$ cat src/rtl/funct_gen_pkg.sv
// funct_gen_pkg: shared state encoding and default widths for the function-generator sequencer.
package funct_gen_pkg;
   localparam int DEF_DATA_W = 8;
   localparam int DEF_ADDR_W = 6;
   localparam int DEF_REP_W  = 8;
   typedef enum logic [2:0] {IDLE, CONFIG, FETCH, PUSH, DONE} state_t;
endpackage

$ cat src/rtl/funct_gen_addr_cnt.sv
// funct_gen_addr_cnt: sample address counter with clear, increment and addr==last terminal flag.
module funct_gen_addr_cnt #(
   parameter int W = 6
) (
   input  logic         clk,
   input  logic         rst,
   input  logic         clr,
   input  logic         inc,
   input  logic [W-1:0] last,
   output logic [W-1:0] addr,
   output logic         term
);
   always_ff @(posedge clk or negedge rst)
      if (!rst) addr <= '0;
      else if (clr) addr <= '0;
      else if (inc) addr <= addr + 1'b1;
   assign term = addr == last;
endmodule

$ cat src/rtl/funct_gen_sequencer.sv
// funct_gen_sequencer: loads a waveform into sample RAM and plays it into the output FIFO.
module funct_gen_sequencer
   import funct_gen_pkg::*;
#(
   parameter int DATA_W = DEF_DATA_W,
   parameter int ADDR_W = DEF_ADDR_W,
   parameter int REP_W  = DEF_REP_W
) (
   input  logic              clk,
   input  logic              rst,
   input  logic              cfg_start_i,
   input  logic [ADDR_W-1:0] cfg_last_i,
   input  logic              cfg_we_i,
   input  logic [DATA_W-1:0] cfg_data_i,
   input  logic              gen_start_i,
   input  logic              gen_stop_i,
   input  logic [REP_W-1:0]  rep_i,
   output logic              mem_we_o,
   output logic [ADDR_W-1:0] mem_addr_o,
   output logic [DATA_W-1:0] mem_wdata_o,
   input  logic [DATA_W-1:0] mem_rdata_i,
   input  logic              fifo_full_i,
   output logic              fifo_push_o,
   output logic [DATA_W-1:0] fifo_data_o,
   output logic              busy_o,
   output logic              done_o,
   output logic              err_o
);
   state_t            state, state_nxt;
   logic [ADDR_W-1:0] last, addr;
   logic [REP_W-1:0]  rep, rep_cnt, rep_nxt;
   logic              cfg_valid, term, clr, inc, wr, push, start_cfg, start_gen;

   assign start_cfg = state == IDLE && cfg_start_i;
   assign start_gen = state == IDLE && gen_start_i && !cfg_start_i && cfg_valid;
   assign wr        = state == CONFIG && cfg_we_i;
   assign push      = state == PUSH && !fifo_full_i && !gen_stop_i;
   assign clr       = start_cfg || start_gen || ((wr || push) && term);
   assign inc       = (wr || push) && !term;
   assign rep_nxt   = rep_cnt + 1'b1;

   funct_gen_addr_cnt #(.W(ADDR_W)) u_addr (
      .clk  (clk),
      .rst  (rst),
      .clr  (clr),
      .inc  (inc),
      .last (last),
      .addr (addr),
      .term (term)
   );

   always_ff @(posedge clk or negedge rst)
      if (!rst) state <= IDLE;
      else state <= state_nxt;

   // a new load invalidates the stored waveform until its last sample lands
   always_ff @(posedge clk or negedge rst)
      if (!rst) begin
         last      <= '0;
         rep       <= '0;
         rep_cnt   <= '0;
         cfg_valid <= 1'b0;
      end else begin
         if (start_cfg) begin
            last      <= cfg_last_i;
            cfg_valid <= 1'b0;
         end
         if (wr && term) cfg_valid <= 1'b1;
         if (start_gen) begin
            rep     <= rep_i;
            rep_cnt <= '0;
         end
         if (push && term) rep_cnt <= rep_nxt;
      end

   always_comb begin
      state_nxt = state;
      case (state)
         IDLE:    state_nxt = start_cfg ? CONFIG : start_gen ? FETCH : IDLE;
         CONFIG:  state_nxt = wr && term ? IDLE : CONFIG;
         FETCH:   state_nxt = gen_stop_i ? IDLE : PUSH;
         PUSH:    state_nxt = gen_stop_i ? IDLE : !push ? PUSH :
                              term && |rep && rep_nxt == rep ? DONE : FETCH;
         DONE:    state_nxt = IDLE;
         default: state_nxt = IDLE;
      endcase
   end

   always_comb begin
      mem_we_o    = wr;
      mem_addr_o  = addr;
      mem_wdata_o = state == CONFIG ? cfg_data_i : '0;
      fifo_push_o = push;
      fifo_data_o = push ? mem_rdata_i : '0;
      busy_o      = state != IDLE;
      done_o      = state == DONE;
      err_o       = state == IDLE ? gen_start_i && !cfg_start_i && !cfg_valid
                                  : cfg_start_i || gen_start_i;
   end
endmodule

$ cat config.mk
export PLATFORM = ihp-sg13g2
export DESIGN_NAME = funct_gen_sequencer
export DESIGN_NICKNAME = d
export VERILOG_FILES = /design/src/rtl/funct_gen_pkg.sv /design/src/rtl/funct_gen_addr_cnt.sv /design/src/rtl/funct_gen_sequencer.sv
export SDC_FILE = /design/constraint.sdc
export NUM_CORES = 1
export LEC_CHECK = 0
export CORE_UTILIZATION = 56
export CTS_CLUSTER_DIAMETER = 80
export CTS_CLUSTER_SIZE = 5
export DETAILED_ROUTE_END_ITERATION = 12
export DONT_BUFFER_PORTS = 1
export PLACE_DENSITY = 0.77
export SLEW_MARGIN = 20
export SYNTH_ARGS = -nofsm -noshare
export SYNTH_HDL_FRONTEND = slang
export SYNTH_HIERARCHICAL = 1
export SYNTH_SLANG_ARGS = --single-unit
$ cat constraint.sdc
create_clock -name clk -period 1.4 [get_ports clk]
set_input_delay 0.14 -clock clk [delete_from_list [all_inputs] [get_ports clk]]
set_output_delay 0.14 -clock clk [all_outputs]
set_load 0.03 [all_outputs]
==> qor.yml, run 1 <==
outcome:
  status: "finished clean"
cells_and_area:
  antenna_cells: 0
  postLayoutCoreUtil_pct: 65.7
  nNetsFinal: 261
  fillCellCount: 271
  multi_input_area_um2: 1650
  register_area_um2: 1570
  areaGrowthSynthToFinish_pct: 8.76
  drive_above_1_share_pct: 15.3
die:
  dieArea_um2: 12500
  io_pins: 64
  core-area_um2: 5480
  rows: 19
  die_height_um: 112
  start_util_pct: 60.4
  tap_cells: 0
  die_w_um: 112
placement:
  hpwl_mm: 5.04
  place.gp.congestion: 0.487
  portBuffers: 0
worst_setup_path:
  r2r_slack_ns: 0.12
  critPathTopFamily: "simple AND/OR/NAND/NOR gates"
  worstPathRequired_ns: 1.26
  cp.arrival_ns: 1.15
  critPathKind: "register to output port"
  crit_chain: "nor2_2 -> and2_1 -> and2_1 -> buf_4 -> buf_4 -> and2_2"
  crit_slowest_cell: "dfrbpq_1"
  max_stage_delay_ns: 0.22
  r2r_end: "u_addr/addr[4]"
  path_max_fanout: 8
  end_kind: "output port"
  rr_worst_depth: 9
  crit_buf_inv: 2
  r2r_start: "state[2]"
  cp-start-kind: "register"
global_routing:
  gr-total-overflow: 0
  grt_start_max_net_pins: 33
  antenna_found_initial: 0
  grtUsageTotal_pct: 7.19
  grt_pass1_wl_mm: 9.86
  grt_pass1_vias: 1458
sta:
  fin_worst_skew_ns: 0.00371
  fin_crit_ns: 1.29
  rsz0062_at_grt: "yes"
  slew_headroom_pct: 82.1
  fin_crit_sh_pct: 92.4
  drv_fanout: 0
  final_hold_viol_count: 0
  setup_viol: 0
  finalMaxSlewViolations: 0
  worstMarginPinSlew_ns: 0.448
  max_freq_ghz: 0.773
yosys:
  synth.avg_cell_area_um2: 17.2
  synth_common_cells: "32 x dfrbpq_1, 21 x and2_1, 18 x o21ai_1"
  synth.distinct_cells: 28
  yosysWarnings: 4
  synth-main-ff-cell: "dfrbpq_1"
  synth_cells: 193
  netlist_area_um2: 3310
  synth_top_area_share_pct: 47.3
  syn_nets: 230
  ys_seq_area_share_pct: 47.3
  yosysTopAreaCell: "dfrbpq_1"
  ys_seq_elements: 32
  ys_top_cells_by_area: "dfrbpq_1 47%, mux2_1 9.3%, and2_1 5.8%"
  synth.most_common_cell: "dfrbpq_1"
run:
  cap_violations: 0
clock_network:
  clk_pin_slew_worst_paths_ns: 0.04
  clock_latency_ns: 0.22
  clock_sinks: 32
  cts_made_buffers: 9
  clockBufferDepth: 2
  cts_tree: "done"
  clockRootBuffer: "buf_4"
  htree_levels: 3
  postCtsHoldBufs: 0
route:
  finalWirelength_mm: 6.37
  post-route-drc-count: 0
  wl_metal2_mm: 3.65
  wl_metal3_mm: 2.52
  via_count: 1459
  vias_per_cell: 6.57
  wl_per_cell_um: 28.7
  drt_iter0_drc: 105
  dr_wl_metal4_um: 197
  first_pass_iters: 4
  drtAntennaViolNets: 0
pwr:
  seqPwrFrac_pct: 56.5
  power.internal_mw: 2.30
  clkPwrFrac_pct: 13.8
  pwr_density_cell_nw_per_um2: 870
  ir_drop_v: 0.00643
  p_sw_uw: 839
  p_total_mw: 3.14
  switching_share_pct: 26.8
  p_leak_nw: 136
  power_frac_comb_pct: 29.7
min_path:
  hp-class: "input port to asynchronous set/reset pin"
[through the flow]
step | worst slack, ns | std cells | hold WS, ns | area [µm²] | setup TNS, ns
2_1_floorplan | -0.00243 | 193 | 0.237 | 3330 | -0.00243
4_1_cts | 0.0261 | 218 | 0.0206 | 3550 | 0
3_5_place_dp | -0.0224 | 207 | 0.251 | 3380 | -0.0341
5_1_grt | -0.00396 | 222 | 0.00134 | 3600 | -0.00396
6_report | 0.107 | 222 | 0.0170 | 3600 | 0
3_3_place_gp | 0.0897 | 207 | 0.250 | 3380 | 0
[placed cells by master (no fill, tap or decap), types with 3 or more instances in the layout]
cell / instances
dfrbpq_1: 32
nand2_1: 15
nand4_1: 6
and2_1: 12
xnor2_1: 10
a21oi_1: 6
nor3_2: 3
xor2_1: 7
inv_1: 6
buf_2: 3
nor2_2: 5
mux2_1: 17
nand2b_1: 4
buf_4: 12
nor2_1: 12
and2_2: 9
o21ai_1: 18
nand3_1: 7
buf_1: 21
nor3_1: 3
[sequential cells by signal (all words and copies together), names as in the netlist]
name         cells
cfg_valid        1
u_addr/addr      6
rep              8
last             6
state            3
rep_cnt          8
[final cells by class]
cell class | instances | area share (%)
clock buffers | 9 | 3.63
inverters | 6 | 0.906
flip-flops and latches | 32 | 43.5
repair buffers | 27 | 6.19
multi-input cells | 148 | 45.8
[power groups by stage]
| stage | clock network, mW | logic (mW) | registers, mW |
|---|---|---|---|
| after CTS | 0.445 | 0.926 | 1.77 |
| final | 0.433 | 0.932 | 1.77 |
| after global placement | 0 | 0.885 | 1.78 |
| after detailed placement | 0 | 0.916 | 1.79 |
| after floorplan | 0 | 0.685 | 1.82 |
| after global routing | 0.484 | 1.02 | 1.80 |
[worst max-delay path by stage]
stage	start	cells past startpoint	endpoint	slack [ns]
2_1_floorplan	state[2]	9	u_addr/addr[5]	-0.002
3_3_place_gp	state[2]	8	u_addr/addr[5]	0.09
3_5_place_dp	state[2]	8	u_addr/addr[4]	-0.02
4_1_cts	state[2]	6	fifo_data_o[2]	0.03
5_1_grt	u_addr/addr[4]	8	rep_cnt[2]	-0.004
6_report	state[2]	6	fifo_data_o[4]	0.11
[repair_timing]
item / CTS / global route
endpoints found under the setup margin: 10 / 18
gates resized for setup: 10 / 5
setup buffers: 2 / 4
pin swaps: 0 / 7
[worst register-to-register path: stages (launching register included)]
cell and delay, ns:
dfrbpq_1 0.22, nor2_2 0.09, and2_1 0.13, and2_1 0.11
nor2_1 0.05, nor2_2 0.07, nand4_1 0.13, buf_4 0.12
or3_1 0.13, a21oi_1 0.09
[cell families (layout without fill, tap and decap cells)]
| kind of cell | count (synthesis) | in the layout | share of synthesized area (%) |
|---|---|---|---|
| compound gates | 26 | 26 | 7.39 |
| xor+xnor | 17 | 17 | 7.45 |
| buf+inv | 13 | 42 | 3.94 |
| flops | 32 | 32 | 47.3 |
| mux | 17 | 17 | 9.31 |
| simple gates | 88 | 88 | 24.6 |
[layer usage]
metal | GRT usage, % | part of all wire, % | up-vias
Metal2 | 19.9 | 57 | 668
Metal1 | - | - | 747
Metal3 | 10.1 | 40 | 44
Metal5 | 0 | 0 | -
Metal4 | 0 | 3.1 | 0
No activity file was read; power rests on OpenSTA's default activity.
==> inputs of run 2 (changes only) <==
- SYNTH_HIERARCHICAL: 1 -> default
==> run 2 against run 1 <==
Clock skew barely moved. Clock-buffer cell count is the same. Synthesized cell count grew 17%. Wire length up 2.4%. Synthesized area up 7.8%. Highest routed layer unchanged.
==> qor.yml, run 2 <==
pwr:
  power.internal_mw: 2.22  # -3.5%
  ir_drop_v: 0.00664  # +3.2%
  pwr_density_cell_nw_per_um2: 813  # -6.6%
  p_leak_nw: 159  # +17%
  clkPwrFrac_pct: 14.4  # +0.6 points
  power_frac_comb_pct: 27.5  # -2.2 points
  switching_share_pct: 27.5  # +0.75 points
  seqPwrFrac_pct: 58.1  # +1.6 points
  p_sw_uw: 841  # +0.22%
global_routing:
  grt_pass1_wl_mm: 9.84  # -0.21%
  antenna_found_initial: 0  # unchanged
  gr-total-overflow: 0  # unchanged
  grtUsageTotal_pct: 6.94  # -0.26 points
  grt_pass1_vias: 1603  # +9.9%
  grt_start_max_net_pins: 33  # unchanged
sta:
  finalMaxSlewViolations: 0  # unchanged
  fin_worst_skew_ns: 0.00375  # +0.0000412 ns
  fin_crit_sh_pct: 93.5  # +1.1 points
  fin_crit_ns: 1.31  # +0.0151 ns
  final_hold_viol_count: 0  # unchanged
  drv_fanout: 0  # unchanged
  final.setup.tns_ns: 0  # unchanged
  slew_headroom_pct: 82.4  # +0.24 points
  rsz0062_at_grt: "no"
  max_freq_ghz: 0.764  # -1.2%
  setup_viol: 0  # unchanged
  worstMarginPinSlew_ns: 0.442  # -0.00603 ns
route:
  wl_metal3_mm: 2.86  # +13%
  post-route-drc-count: 0  # unchanged
  wl_per_cell_um: 26.5  # -7.6%
  wl_metal2_mm: 3.60  # -1.6%
  first_pass_iters: 4  # unchanged
  vias_per_cell: 6.48  # -1.3%
  drtAntennaViolNets: 0  # unchanged
  drt_iter0_drc: 92  # -12%
  via_count: 1595  # +9.3%
  top_layer: "Metal4"
  dr_wl_metal4_um: 66  # -66%
  finalWirelength_mm: 6.52  # +2.4%
worst_setup_path:
  r2r_end: "u_addr.addr[0]"
  r2r_start: "state[2]"
  cp.arrival_ns: 1.17  # +0.02 ns
  critPathKind: "register to output port"
  path_max_fanout: 8  # unchanged
  cp-start-kind: "register"
  r2r_slack_ns: 0.12  # about the same
  worstPathRequired_ns: 1.26  # about the same
  end_kind: "output port"
  rr_worst_depth: 6  # -3
cells_and_area:
  drive_above_1_share_pct: 6.91  # -8.4 points
  fillCellCount: 302  # +11%
  layout_common_cells: "32 x dfrbpq_1, 25 x o21ai_1, 20 x and2_1, 17 x nor2_1, 17 x buf_1"
  mostFrequentLayoutCell: "dfrbpq_1"
  antenna_cells: 0  # unchanged
  multi_input_area_um2: 1820  # +10%
  top_regs: "rep: 8 flops, rep_cnt: 8 flops"
  postLayoutCoreUtil_pct: 62.8  # -3.0 points
  areaGrowthSynthToFinish_pct: 5.28
  post-route-cell-area_um2: 3760  # +4.3%
  register_area_um2: 1570  # unchanged
  nNetsFinal: 285  # +9.2%
clock_network:
  clock_sinks: 32  # unchanged
  htree_levels: 3  # unchanged
  clock_latency_ns: 0.22  # about the same
  cts_made_buffers: 9  # unchanged
  cts_setup_buffers: 0  # -2
  clk_pin_slew_worst_paths_ns: 0.04  # about the same
  clockBufferDepth: 2  # unchanged
  cts_tree: "done"
  clockRootBuffer: "buf_4"
placement:
  portBuffers: 0  # unchanged
  hpwl_mm: 5.13  # +1.9%
  placed_cell_area_um2: 3590  # +6.2%
  place.gp.congestion: 0.484  # -0.68%
run:
  cap_violations: 0  # unchanged
yosys:
  synth_cells: 225  # +17%
  syn_nets: 262  # +14%
  synth.most_common_cell: "dfrbpq_1"
  synth.distinct_cells: 30  # +7.1%
  ys_seq_elements: 32  # unchanged
  ys_top_cells_by_area: "dfrbpq_1 44%, o21ai_1 6.4%, mux2_1 5.6%"
  synth_common_cells: "32 x dfrbpq_1, 25 x o21ai_1, 20 x and2_1"
  ys_seq_area_share_pct: 43.9  # -3.4 points
  synth-simple-area-share_pct: 27.5  # +3.0 points
  synth_comb_area_leader: "simple AND/OR/NAND/NOR gates"
  synth.avg_cell_area_um2: 15.9  # -7.6%
  synth-xor-area-share_pct: 6.91  # -0.54 points
  yosysTopAreaCell: "dfrbpq_1"
  synth-main-ff-cell: "dfrbpq_1"
  muxShareOfSynthArea_pct: 5.59  # -3.7 points
  yosysWarnings: 1  # -3
  netlist_area_um2: 3570  # +7.8%
  synth_top_area_share_pct: 43.9  # -3.4 points
  synth-compound-area-share_pct: 10.8  # +3.4 points
die:
  dieArea_um2: 13200  # +5.3%
  die_w_um: 115  # +2.6%
  io_pins: 64  # unchanged
  tap_cells: 0  # unchanged
  start_util_pct: 59.6  # -0.81 points
  die_height_um: 115  # +2.6%
  rows: 20  # +1
  core-area_um2: 5990  # +9.2%
outcome:
  status: "finished clean"
min_path:
  hp-class: "input port to asynchronous set/reset pin"
==> run 2: cell types whose count changed after synthesis, moves of 5 or more <==
cell     change
xor2_1       +5
nor2b_1      +7
xnor2_1      -5
mux2_1       -6
o21ai_1      +7
inv_1        +7
==> run 2: power groups by stage <==
stage	sequential, mW	combinational [mW]	clock, mW
finish	1.78	0.841	0.440
global route	1.80	0.922	0.481
CTS	1.78	0.838	0.447
detailed placement	1.79	0.832	0
global placement	1.78	0.821	0
floorplan	1.82	0.609	0
==> run 2: cells by family (layout without fill, tap and decap cells) <==
kind of cell	count (synthesis)	in the layout
AOI/OAI and AO/OA	39	39
muxes	11	11
buffers and inverters	22	43
DFF	32	32
xor gates and xnor gates	17	17
and+or+nand+nor	104	104
==> run 2: area by class of cell <==
cell class	instances	share of cell area [%]
timing repair buffer	21	4.63
sequential	32	41.7
multi-input combinational	171	48.3
inverter	13	1.88
clock buffer	9	3.47
==> run 2: repair_timing <==
action	4_1_cts	5_1_grt
endpoints found under the setup margin	7	1
hold buffers	0	2
hold endpoints to repair	0	2
pin swaps	0	0
resized for setup	1	1
==> run 2: worst max path at each step <==
| stage | from | slack, ns | endpoint |
|---|---|---|---|
| after floorplan | state[2] | 0.08 | state[1] |
| after global placement | state[2] | 0.17 | u_addr.addr[4] |
| after detailed placement | u_addr.addr[0] | 0.14 | u_addr.addr[5] |
| after CTS | state[2] | 0.08 | fifo_data_o[1] |
| after global routing | last[0] | 0.003 | u_addr.addr[0] |
| final | state[2] | 0.09 | fifo_data_o[1] |
==> run 2: through the flow <==
step,setup WS (ns),power [mW],std cells,hold WS (ns)
floorplan,0.0768,2.43,225,0.236
global placement,0.169,2.60,235,0.237
detailed placement,0.141,2.62,235,0.244
CTS,0.0778,3.06,244,0.00480
global route,0.00299,3.20,246,0.00105
finish,0.0915,3.06,246,0.0180
==> run 2: critical path, cell delays in order (launching register included) <==
cell and delay (ns):
dfrbpq_1 0.23, nand2b_2 0.17, nor3_2 0.15, buf_2 0.19, and2_1 0.21
==> run 2: layer usage <==
layer   global-route usage (%)  vias to the layer above
Metal1                       -                      843
Metal2                    18.0                      733
Metal3                    10.6                       19
Metal4                       0                        0
Metal5                       0                        -
==> inputs of run 3 (changes only) <==
- clock period: 1.4 -> 1.15 ns (I/O delays scaled with it)
==> run 3 against run 2 <==
The flow now finishes with violations (max-fanout violations, negative setup slack). Final cell count up 17%. Clock power up 41%. Die area unchanged. Design area up 15%. Total power up 33%. Core utilization up 9.3 points. Sequential share of layout area down 5.1 points. Non-clock buffer count up 36. Via count up 12%. Register-to-register slack worse by 0.16 ns. Largest power group unchanged.
==> qor.yml, run 3 (synthesis gave the netlist of run 2 again) <==
outcome:
  status: "finished, violations left"
  violations: "max-fanout violations, negative setup slack"
min_path:
  hold_path_end: "rep[7]"
  worstHoldStart: "rep_i[7]"
  hp-class: "input port to register"
  hold_depth: 1
cells_and_area:
  antenna_cells: 0  # unchanged
  top_regs: "rep: 8 flops, rep_cnt: 8 flops"
  mostFrequentLayoutCell: "buf_1"
  areaGrowthSynthToFinish_pct: 20.8
  final_cells: 289  # +17%
  layout_common_cells: "43 x buf_1, 25 x o21ai_1, 25 x dfrbpq_1, 17 x and2_2"
  nNetsFinal: 321  # +13%
  drive_above_1_share_pct: 22.8  # +16 points
global_routing:
  gr-total-overflow: 0  # unchanged
  grt_pass1_vias: 1745  # +8.9%
  metal3_usage_pct: 12.7  # +2.1 points
  grt_pass1_wl_mm: 11.2  # +14%
  antenna_found_initial: 0  # unchanged
  grt_start_max_net_pins: 17  # -48%
  grtUsageTotal_pct: 7.86  # +0.92 points
  grt.metal4_usage_pct: 0.330  # +0.33 points
  grtUsagemetal2_pct: 19.2  # +1.2 points
  grt.busiest_layer: "Metal2"
worst_setup_path:
  critPathKind: "register to register"
  cp_common_cell: "nand3_1"
  max_stage_delay_ns: 0.20  # -0.03 ns
  path_max_fanout: 8  # unchanged
  r2r_end: "u_addr.addr[2]"
  crit_chain: "nand2b_2 -> nor3_2 -> nand3_1 -> buf_1 -> and2_2 -> nand3_1 -> buf_2 -> nor2_1"
  r2r_start: "state[2]"
  crit_slowest_cell: "dfrbpq_2"
  r2r_slack_ns: -0.04  # -0.16 ns
  critPathTopFamily: "simple AND/OR/NAND/NOR gates"
  worstPathRequired_ns: 1.25  # about the same
  crit_buf_inv: 2  # +1
  cp-start-kind: "register"
  end_kind: "register"
  timing.critical_path.from: "state[2]"
  cp.arrival_ns: 1.29  # +0.12 ns
  rr_worst_depth: 8  # +2
route:
  vias_per_cell: 6.19  # -4.6%
  post-route-drc-count: 0  # unchanged
  finalWirelength_mm: 7.42  # +14%
  drtAntennaViolNets: 0  # unchanged
  wl_per_cell_um: 25.7  # -3.2%
  via_count: 1788  # +12%
  drt_iter0_drc: 85  # -7.6%
  first_pass_iters: 4  # unchanged
clock_network:
  clockRootBuffer: "buf_4"
  cts_tree: "done"
  clk_pin_slew_worst_paths_ns: 0.04  # about the same
  htree_levels: 3  # unchanged
  clock_sinks: 32  # unchanged
  cts_made_buffers: 9  # unchanged
  clockBufferDepth: 2  # unchanged
  clock_latency_ns: 0.22  # about the same
sta:
  max_freq_ghz: 0.839
  rsz0062_at_grt: "yes"
  worstMarginPinSlew_ns: 0.395  # -0.0471 ns
  setup_viol: 17  # +17
  slew_headroom_pct: 84.3  # +1.9 points
  fin_crit_ns: 1.19
  finalMaxSlewViolations: 0  # unchanged
  final_hold_viol_count: 0  # unchanged
  drv_fanout: 1  # +1
  postLayoutSetupSlackWorst_ns: -0.0416  # -0.133 ns
  fin_worst_skew_ns: 0.00250  # -0.00125 ns
  fin_crit_sh_pct: 104
  final.setup.tns_ns: -0.365  # -0.365 ns
pwr:
  p_leak_nw: 136  # -15%
  pwr_density_cell_nw_per_um2: 942  # +16%
  p_total_mw: 4.06  # +33%
  ir_drop_v: 0.0109  # +64%
placement:
  place.gp.congestion: 0.473  # -2.1%
  portBuffers: 0  # unchanged
  dp.cells: 255  # +8.5%
  hpwl_mm: 5.58  # +8.7%
die:
  io_pins: 64  # unchanged
  dieArea_um2: 13200  # unchanged
  core-area_um2: 5990  # unchanged
  rows: 20  # unchanged
  die_w_um: 115  # unchanged
  die_height_um: 115  # unchanged
  tap_cells: 0  # unchanged
  start_util_pct: 59.6  # unchanged
run:
  cap_violations: 0  # unchanged
## run 3: how the worst max path moves through the flow
stage	slack (ns)	end	cells past startpoint
floorplan	-0.14	rep_cnt[1]	8
global placement	-0.01	state[1]	7
detailed placement	-0.09	rep_cnt[7]	8
CTS	-0.02	state[1]	7
global route	-0.12	state[1]	7
finish	-0.04	u_addr.addr[2]	8
## run 3: through the flow
| stage | setup WS (ns) | instance area (µm²) | hold WS (ns) | utilization [%] |
|---|---|---|---|---|
| after CTS | -0.0172 | 4160 | 0.000927 | 69.5 |
| after global routing | -0.124 | 4310 | 0.000803 | 72.1 |
| after floorplan | -0.144 | 3570 | 0.211 | - |
| after global placement | -0.0117 | 3770 | 0.215 | 63.0 |
| after detailed placement | -0.0928 | 3770 | 0.215 | 63.0 |
| final | -0.0416 | 4310 | 0.0256 | 72.1 |
## run 3: worst register-to-register path, stage delays in order, from the launching register on
cell	delay (ns)
dfrbpq_2	0.20
nand2b_2	0.12
nor3_2	0.17
nand3_1	0.15
buf_1	0.10
and2_2	0.13
nand3_1	0.07
buf_2	0.11
nor2_1	0.04
## run 3: repair_timing
item                                    4_1_cts  5_1_grt
endpoints found under the setup margin       31       41
resized for setup                            21       29
hold buffers                                  6        1
hold endpoints to repair                     11       13
setup buffers                                 6        9
pin swaps                                    10       10
## run 3: layout make-up
type | count | area (µm²)
inverter | 13 | 72.6
timing repair buffer | 57 | 575
clock buffer | 16 | 181
fill | 267 | 1670
sequential | 32 | 1580
multi-input combinational | 171 | 1910
## run 3: layer usage
metal / routed length, µm / vias up
Metal5: 2 / -
Metal4: 304 / 2
Metal3: 3410 / 65
Metal2: 3690 / 802
Metal1: - / 919
## run 3: power by group
group	switching (mW)	internal, mW
sequential	0.199	1.98
clock	0.266	0.354
combinational	0.673	0.596
